**config.mk**
```make
export PLATFORM = ihp-sg13g2
export DESIGN_NAME = req_encoder_8to3
export DESIGN_NICKNAME = d
export VERILOG_FILES = /design/src/rtl/req_encoder_8to3_pkg.sv /design/src/rtl/req_encoder_8to3_prio_enc.sv /design/src/rtl/req_encoder_8to3.sv
export SDC_FILE = /design/constraint.sdc
export NUM_CORES = 1
export LEC_CHECK = 0
export BUFFER_PORTS_ARGS = -buffer_cell sg13g2_buf_4
export CORE_UTILIZATION = 30
export CTS_CLUSTER_SIZE = 5
export DETAILED_ROUTE_END_ITERATION = 10
export SETUP_SLACK_MARGIN = 0.5
export SLEW_MARGIN = 10
export SYNTH_ARGS = -nofsm -noshare
export SYNTH_HDL_FRONTEND = slang
export SYNTH_SLANG_ARGS = --single-unit
export TNS_END_PERCENT = 100
```
**constraint.sdc**
```tcl
create_clock -name clk -period 1.78 [get_ports clk]
set_input_delay 0.267 -clock clk [delete_from_list [all_inputs] [get_ports clk]]
set_output_delay 0.267 -clock clk [all_outputs]
set_load 0.01 [all_outputs]
```
**src/rtl/req_encoder_8to3_pkg.sv**
```systemverilog
// req_encoder_8to3_pkg: shared widths and state encoding for the request encoder
package req_encoder_8to3_pkg;
  localparam int REQ_N = 8;
  localparam int REQ_W = $clog2(REQ_N);
  typedef enum logic {ST_IDLE = 1'b0, ST_OFFER = 1'b1} state_e;
endpackage

```
**src/rtl/req_encoder_8to3_prio_enc.sv**
```systemverilog
// prio_enc: combinational N->W priority encoder, highest set index wins, any flags a set bit
module prio_enc #(
  parameter int N = 8,
  parameter int W = $clog2(N)
) (
  input  logic [N-1:0] req,
  output logic [W-1:0] idx,
  output logic         any
);
  always_comb begin
    idx = '0;
    for (int i = 0; i < N; i++) idx = req[i] ? W'(i) : idx;
    any = |req;
  end
endmodule

```
**src/rtl/req_encoder_8to3.sv**
```systemverilog
// req_encoder_8to3: sticky request capture offering one pending index per cycle, highest first
module req_encoder_8to3
  import req_encoder_8to3_pkg::*;
#(
  parameter int N = REQ_N,
  parameter int W = $clog2(N)
) (
  input  logic         clk,
  input  logic         rst,
  input  logic [N-1:0] req,
  input  logic         out_ready,
  output logic         out_valid,
  output logic [W-1:0] out_idx,
  output logic [N-1:0] pending,
  output logic         ovf
);
  state_e state_q, state_d;
  logic [N-1:0] pend_q, pend_d, cand, idx_oh, hi_oh;
  logic [W-1:0] idx_q, idx_d, hi;
  logic ovf_q, ovf_d, hold, any;
  prio_enc #(.N(N), .W(W)) u_prio (.req(cand), .idx(hi), .any(any));
  always_comb begin
    cand = pend_q | req;
    idx_oh = N'(1) << idx_q;
    hi_oh = N'(1) << hi;
    hold = state_q == ST_OFFER && !out_ready;
    state_d = hold || any ? ST_OFFER : ST_IDLE;
    idx_d = !hold && any ? hi : idx_q;
    pend_d = hold ? pend_q | (req & ~idx_oh) : cand & ~hi_oh;
    ovf_d = |(req & (pend_q | (hold ? idx_oh : '0)));
  end
  always_ff @(posedge clk) begin
    if (rst) begin
      state_q <= ST_IDLE;
      pend_q <= '0;
      idx_q <= '0;
      ovf_q <= 1'b0;
    end else begin
      state_q <= state_d;
      pend_q <= pend_d;
      idx_q <= idx_d;
      ovf_q <= ovf_d;
    end
  end
  assign out_valid = state_q == ST_OFFER;
  assign out_idx = idx_q;
  assign pending = pend_q;
  assign ovf = ovf_q;
endmodule

```
==> impl_metrics.ini, run 1 <==
[status]
status = completed

[layout]
fin_cells = 140
postLayoutCellArea_mm2 = 0.00202
final_common_cell = buf_4
layout_common_cells = buf_4 (26), dfrbpq_1 (13), tiehi (13), o21ai_1 (10), a21oi_1 (8)
antenna_cells = 0
drive_above_1_share = 0.229
area_growth_pct = 30.0
final_nets = 152

[floorplanning]
die_y_um = 107
rows = 18
ios = 24
core-area_mm2 = 0.00487
die_w_um = 107
start_util = 0.320
nWellTaps = 0
die_area_mm2 = 0.0114

[synthesis]
ys_seq_area_frac = 0.410
synth_compound_area_frac = 0.220
syn-cell-area_mm2 = 0.00155
synth.area.mux_share = 0.0478
synth_xor_area_frac = 0
synth.distinct_cells = 30
yosysWarnings = 1
synth_comb_area_leader = simple AND/OR/NAND/NOR gates
synthSimpleGateAreaFrac = 0.271
synthCells = 99
synthesis.area_per_instance_um2 = 15.7
synth_seq_cells = 13

[sta]
fmax_ghz = 0.950
worst_pin_slew_ps = 331
setup_viol = 0
finClkSkew_ps = 0.502
slew_violations = 0
fanout_violations = 0
finalCritPeriodShare = 0.591
slew_headroom = 0.868
rsz0062_at_grt = false
hold_viol_final = 0
period_needed_ps = 1050
final.setup.tns_ps = 0

[clocking]
cts_buffers = 3
cts.clk_slew.worst_paths_ps = 50
cts_tree = built
clk_latency_ps = 170
cts_root_buf = buf_4
cts_sinks = 13
h-tree-depth = 1
cts_buffer_depth = 2
postCtsSetupRepairBufs = 0
cts_resized = 0
ctsHoldBuffers = 0

[global_route]
first_global_vias = 886
antenna_found_initial = 0
grt-ovfl-total = 0
grt_max_degree = 9
grt_pass1_wl_um = 5680
grt_use_total = 0.0459

[critical_path]
cp_slowest_stage_delay_ps = 310
crit_required_ps = 1820
arrival_ps = 1090
crit_type = register to register
path_max_fanout = 8
r2r_setup_slack_ps = 730
worstPathCellList = nor2b_1 > nand2b_1 > o21ai_1 > a221oi_1
cpMaxStageDelayCell = nor2b_1
critPathBufInv = 0
start_kind = register
critical-path-top-delay-family = simple AND/OR/NAND/NOR gates
cp-end-kind = register

[drt]
drt_iter0_markers = 113
drcViolationCount = 0
wl_per_cell_um = 24.9
wl_um = 3490
vias = 848
drtPass1Iterations = 4
postRouteAntennaNets = 0
vias_per_cell = 6.06

[placement]
dp.cells = 136
io_buffer_count = 23
place_congestion = 0.451
dp_hpwl_um = 2950
place_area_mm2 = 0.00197

[min_path]
min_path_type = input pin to register

[run]
maxCapViolations = 0

[pwr]
powerDensity_mw_per_mm2 = 339
ir_drop_mv = 3.58
leakagePower_nw = 185
==> registers in the layout, summed over array words and instances (netlist names) <==
signal / count
pending: 8
out_valid: 1
out_idx: 3
ovf: 1
==> kinds of logic after synthesis <==
| group | count (synthesis) |
|---|---|
| muxes | 3 |
| DFF | 13 |
| and+or+nand+nor | 41 |
| buffers and inverters | 9 |
| other | 1 |
| AOI/OAI and AO/OA | 32 |
==> cell usage after synthesis <==
master | instances | share of area
and4_2 | 1 | 0.011
inv_1 | 6 | 0.021
a21oi_1 | 8 | 0.047
nor2_1 | 6 | 0.028
nor3_1 | 3 | 0.018
nand3_1 | 1 | 0.0058
mux2_1 | 2 | 0.023
buf_8 | 1 | 0.015
or2_2 | 1 | 0.0070
dfrbpq_1 | 13 | 0.41
nor4_1 | 1 | 0.0070
nand2_1 | 4 | 0.019
nand3b_1 | 1 | 0.0082
buf_2 | 1 | 0.0058
nand4_1 | 2 | 0.014
tiehi | 1 | 0.0047
mux4_1 | 1 | 0.025
nor4_2 | 3 | 0.042
and2_1 | 2 | 0.012
o21ai_1 | 10 | 0.058
or2_1 | 3 | 0.018
nand2b_1 | 4 | 0.023
or3_1 | 1 | 0.0082
buf_1 | 1 | 0.0047
nor2_2 | 1 | 0.0070
nor2b_1 | 6 | 0.035
and4_1 | 1 | 0.0093
a22oi_1 | 5 | 0.035
a221oi_1 | 6 | 0.056
a21o_1 | 3 | 0.025
==> where the power goes <==
group | internal (mW) | switching [mW]
registers | 0.416 | 0.0162
logic | 0.0655 | 0.0613
clock network | 0.0639 | 0.0621
total | 0.545 | 0.140
==> routing by layer <==
layer   vias to the layer above  wire length, µm  track usage
Metal1                      446                -            -
Metal2                      396             2000        0.124
Metal3                        6             1440       0.0668
Metal4                        0               53            0
Metal5                        -                0            0
==> per-stage QoR <==
stage	total power [mW]	hold slack, ps	setup WS, ps	utilization
finish	0.685	252	727	0.415
global route	0.714	254	668	0.415
CTS	0.688	245	744	0.415
detailed placement	0.563	332	651	0.405
global placement	0.562	334	599	0.405
floorplan	0.500	318	803	-
==> worst register-to-register path, stage by stage (launching register included) <==
cell and delay (ps):
dfrbpq_1 200, nor2b_1 310, nand2b_1 180, o21ai_1 140
a221oi_1 90
==> final cells by class <==
| class | count | area [µm²] |
|---|---|---|
| clock buffers | 3 | 43.5 |
| multi-input cells | 76 | 838 |
| repair buffers | 28 | 370 |
| flip-flops and latches | 13 | 637 |
| inverters | 6 | 32.7 |
| fillers | 322 | 2840 |
| tie cells | 13 | 94.3 |
| clock inverters | 1 | 5.44 |
==> worst paths after layout <==
kind	endpoint	cells past startpoint	start
worst max-delay path	pending[2]	4	out_valid
worst min-delay path	out_idx[2]	2	rst
worst max register to register	pending[2]	4	out_valid
worst min register to register	pending[7]	2	out_valid
Note: power is estimated with default switching activity, not from simulation.
==> run 2, diff against run 1 <==
Settings changed: ABC_AREA set to 1.
Clock period 1.78 ns to 1.1 ns, I/O delays scaled along.
==> impl_metrics.ini, run 2 <==
[status]
status = completed

[layout]
layout_common_cells = buf_1 (33), nor2_2 (20), nand2_1 (18), buf_4 (18), nand2_2 (16)
regArea_um2 = 660
final_nets = 222
largest_reg_flops = 8
multi_input_area_um2 = 974
area_growth_pct = 70.1
fillers = 291
drive_above_1_share = 0.462
antenna_cells = 0
final_common_cell = buf_1

[floorplanning]
ios = 24
die_area_mm2 = 0.0116
nWellTaps = 0
rows = 18
start_util = 0.323
die_w_um = 108
core-area_mm2 = 0.00490
die_y_um = 108

[critical_path]
startpoint = out_valid
path_max_fanout = 7
cp-end-kind = register
start_kind = register
arrival_ps = 950
reg2reg_from = out_valid
crit_required_ps = 1150
crit_type = register to register

[clocking]
h-tree-depth = 1
cts.clk_slew.worst_paths_ps = 50
cts_root_buf = buf_4
cts_tree = built
cts_buffer_depth = 2
cts_buffers = 3
cts_sinks = 13
clk_latency_ps = 180

[pwr]
ir_drop_mv = 4.75
leakagePower_nw = 158
power_mw = 1.22
powerDensity_mw_per_mm2 = 455

[synthesis]
synth.distinct_cells = 19
synth_area_leaders = dfrbpq_1 (40%), nand2_1 (13%), nor2_1 (9.6%)
syn-cell-area_mm2 = 0.00158
yosys.area.top_type = dfrbpq_1
synthCells = 128
yosysWarnings = 1
synth.most_common_cell = nand2_1
synthesis.area_per_instance_um2 = 12.4
yosys-top-cells-count = nand2_1 (28), nor2_1 (21), dfrbpq_1 (13)
netlist.area_leader.share = 0.403
synth_flop_cell = dfrbpq_1
ys_seq_area_frac = 0.403
synth_seq_cells = 13

[sta]
slew_violations = 0
finalCritPeriodShare = 0.819
final.setup.tns_ps = 0
hold_viol_final = 0
fmax_ghz = 1.11
rsz0062_at_grt = true
slew_headroom = 0.937
worst_pin_slew_ps = 158
setup_slack_ps = 200
period_needed_ps = 900
finClkSkew_ps = 2.29
fanout_violations = 0
setup_viol = 0

[drt]
drtPass1Iterations = 4
drcViolationCount = 0
wl_um = 3830
vias_per_cell = 4.75
metal2_length_um = 2220
drt_iter0_markers = 62
vias = 997
postRouteAntennaNets = 0
wl_per_cell_um = 18.2
dr_wl_metal4_um = 72
route.metal3.wl_um = 1540

[global_route]
grt_pass1_wl_um = 5950
grt_max_degree = 8
antenna_found_initial = 0
grt-ovfl-total = 0
first_global_vias = 994
grt_use_total = 0.0480

[min_path]
min-delay-start = rst
min_path_type = input pin to register

[placement]
preCtsSetupSlack_ps = 167
dp_hpwl_um = 2670
place_congestion = 0.510
io_buffer_count = 23

[run]
maxCapViolations = 0
[run 2: cell count changes after synthesis, moves of 4 or more]
cell      delta
nand2_1     +24
nor2_1      +15
o21ai_1      -8
a221oi_1     -6
inv_1        +6
nand2_2      +6
a22oi_1      -5
nand3_1      +5
nor2_2       +5
nand2b_1     +4
[run 2: per-layer routing]
layer | up-vias | share of wire | GRT usage
Metal1 | 564 | - | -
Metal2 | 415 | 0.58 | 0.123
Metal3 | 18 | 0.40 | 0.0746
Metal4 | 0 | 0.019 | 0
Metal5 | - | 0 | 0
[run 2: logic make-up after synthesis]
| kind of cell | count (synthesis) | synth area share |
|---|---|---|
| other | 1 | 0.00459 |
| buffers and inverters | 14 | 0.0528 |
| AO/OA/AOI/OAI | 12 | 0.0688 |
| flip-flops | 13 | 0.403 |
| AND/OR/NAND/NOR | 88 | 0.471 |
[run 2: layout make-up]
cell class / instances / area share
clock buffers: 3 / 0.0162
clock inverters: 1 / 0.00202
multi-input cells: 100 / 0.362
tie cells: 13 / 0.0351
repair buffers: 67 / 0.310
inverters: 13 / 0.0297
flip-flops and latches: 13 / 0.245
[run 2: stage by stage]
| stage | instances | hold WS (ps) | util | area (µm²) |
|---|---|---|---|---|
| floorplan | 140 | 292 | - | 1700 |
| global placement | 164 | 309 | 0.417 | 2040 |
| detailed placement | 164 | 313 | 0.417 | 2040 |
| CTS | 195 | 146 | 0.498 | 2440 |
| global route | 210 | 146 | 0.549 | 2690 |
| finish | 210 | 149 | 0.549 | 2690 |
[run 2: power by group]
group	internal (mW)	total [mW]	switching, mW
Clock	0.104	0.210	0.106
Sequential	0.684	0.707	0.0232
Combinational	0.173	0.307	0.134
Total	0.961	1.22	0.263
[run 2: final timing paths]
kind           endpoint  slack, ps  cells after the start
max          out_idx[1]        200                      7
min          out_idx[2]        150                      2
max reg2reg  out_idx[1]        200                      7
min reg2reg  pending[6]        330                      2
[run 2: timing repair]
action / in CTS / in global routing
pin swaps: 17 / 18
setup buffers: 27 / 15
hold buffers: 0 / 0
setup endpoints to repair: 26 / 26
cloned: 0 / 0
gates resized for setup: 27 / 31
[run 2: critical path, stage by stage (launching register included)]
cell and delay, ps:
dfrbpq_2 200, inv_4 30, nor2_2 110, buf_1 140, inv_1 70, nand2_2 70, o21ai_1 70, a21oi_1 80
==> run 3, diff against run 2 <==
Clock period 1.1 ns to 0.8 ns, I/O delays scaled along.
==> impl_metrics.ini, run 3 (same netlist as run 2, synthesis figures left out) <==
[global_route]
antenna_found_initial = 0
grt_use_total = 0.0533
first_global_vias = 1097
grt-ovfl-total = 0
grt_pass1_wl_um = 6730
grt_max_degree = 9

[min_path]
min-delay-start = rst
min_path_type = input pin to register
hold_path_end = ovf
whs_path_depth = 2

[sta]
finClkSkew_ps = 2.50
setup_viol = 12
worst_pin_slew_ps = 160
slew_headroom = 0.936
hold_viol_final = 0
finalCritPeriodShare = 1.16
rsz0062_at_grt = true
period_needed_ps = 927
fmax_ghz = 1.08
fanout_violations = 0
setup_slack_ps = -127
slew_violations = 0

[floorplanning]
core-area_mm2 = 0.00490
ios = 24
die_y_um = 108
start_util = 0.323
rows = 18
die_w_um = 108
die_area_mm2 = 0.0116
nWellTaps = 0

[pwr]
leakagePower_nw = 148
powerDensity_mw_per_mm2 = 601
power_mw = 1.76
ir_drop_mv = 4.01

[layout]
layout_common_cells = buf_1 (41), buf_8 (23), nand2_2 (20), nor2_2 (18), nand2_1 (14)
final_util = 0.599
regArea_um2 = 660
area_growth_pct = 85.3
final_common_cell = buf_1
fin_cells = 226
multi_input_area_um2 = 978
final_nets = 238
fillers = 281
postLayoutCellArea_mm2 = 0.00293
drive_above_1_share = 0.482
largest_reg_flops = 8
antenna_cells = 0

[run]
maxCapViolations = 0

[critical_path]
reg2reg_to = pending[6]
reg2reg_from = out_valid
crit_type = register to register
crit_required_ps = 820
arrival_ps = 950
path_max_fanout = 6
r2r_cells = 7
start_kind = register
cp-end-kind = register
r2r_setup_slack_ps = -130

[placement]
preCtsSetupSlack_ps = -101
place_congestion = 0.478
dp.cells = 201
dp_hpwl_um = 3060
io_buffer_count = 23
place_area_mm2 = 0.00232

[clocking]
cts_buffer_depth = 2
cts_buffers = 3
cts.clk_slew.worst_paths_ps = 50
ctsHoldBuffers = 0
cts_root_buf = buf_4
h-tree-depth = 1
cts_tree = built
cts_sinks = 13
clk_latency_ps = 180

[drt]
drt_iter0_markers = 83
drtPass1Iterations = 4
wl_per_cell_um = 18.7
drcViolationCount = 0
wl_um = 4230
vias = 1098
vias_per_cell = 4.86
postRouteAntennaNets = 0

[status]
status = finished, violations left
violations = setup timing
run 3: cell count changes in the layout (fill, tap and decap cells not counted), sizes merged:
cell,delta
buf,+16
run 3: repair_timing:
| action | 4_1_cts | 5_1_grt |
|---|---|---|
| resized for setup | 48 | 22 |
| setup endpoints to repair | 26 | 26 |
| setup buffers | 13 | 8 |
| pin swaps | 14 | 9 |
run 3: power by group:
group / internal, mW / switching, mW
logic: 0.291 / 0.205
registers: 0.940 / 0.0286
clock network: 0.143 / 0.155
run 3: cell type report:
class | instances | area share
inverter | 13 | 0.0285
timing repair buffer | 83 | 0.364
sequential | 13 | 0.225
clock buffer | 3 | 0.0149
multi-input combinational | 100 | 0.334
tie | 13 | 0.0322
clock inverter | 1 | 0.00186
run 3: worst max-delay path by stage:
stage	startpoint	slack (ps)	cells after the start	endpoint
floorplan	out_valid	-30	8	ovf
global placement	out_valid	-80	9	ovf
detailed placement	out_valid	-100	9	ovf
CTS	out_valid	-70	9	ovf
global route	out_valid	-190	9	ovf
finish	out_valid	-130	7	pending[6]
run 3: stage by stage:
stage               setup TNS, ps  hold WS (ps)
finish                      -1100           110
global route                -1840           103
detailed placement           -550           295
global placement             -420           293
floorplan                   -26.4           247
CTS                          -566           101
run 3: layer usage:
layer   wire length (µm)  track usage
Metal2              2240        0.142
Metal3              1790       0.0792
Metal4               196            0
Metal5                 0            0
run 3: critical path, stage by stage, from the launching register on:
cell and delay [ps]:
dfrbpq_2 210, inv_4 30, nor2_2 100, buf_2 110, buf_8 70, nor2_2 30
buf_1 60, nor4_1 160
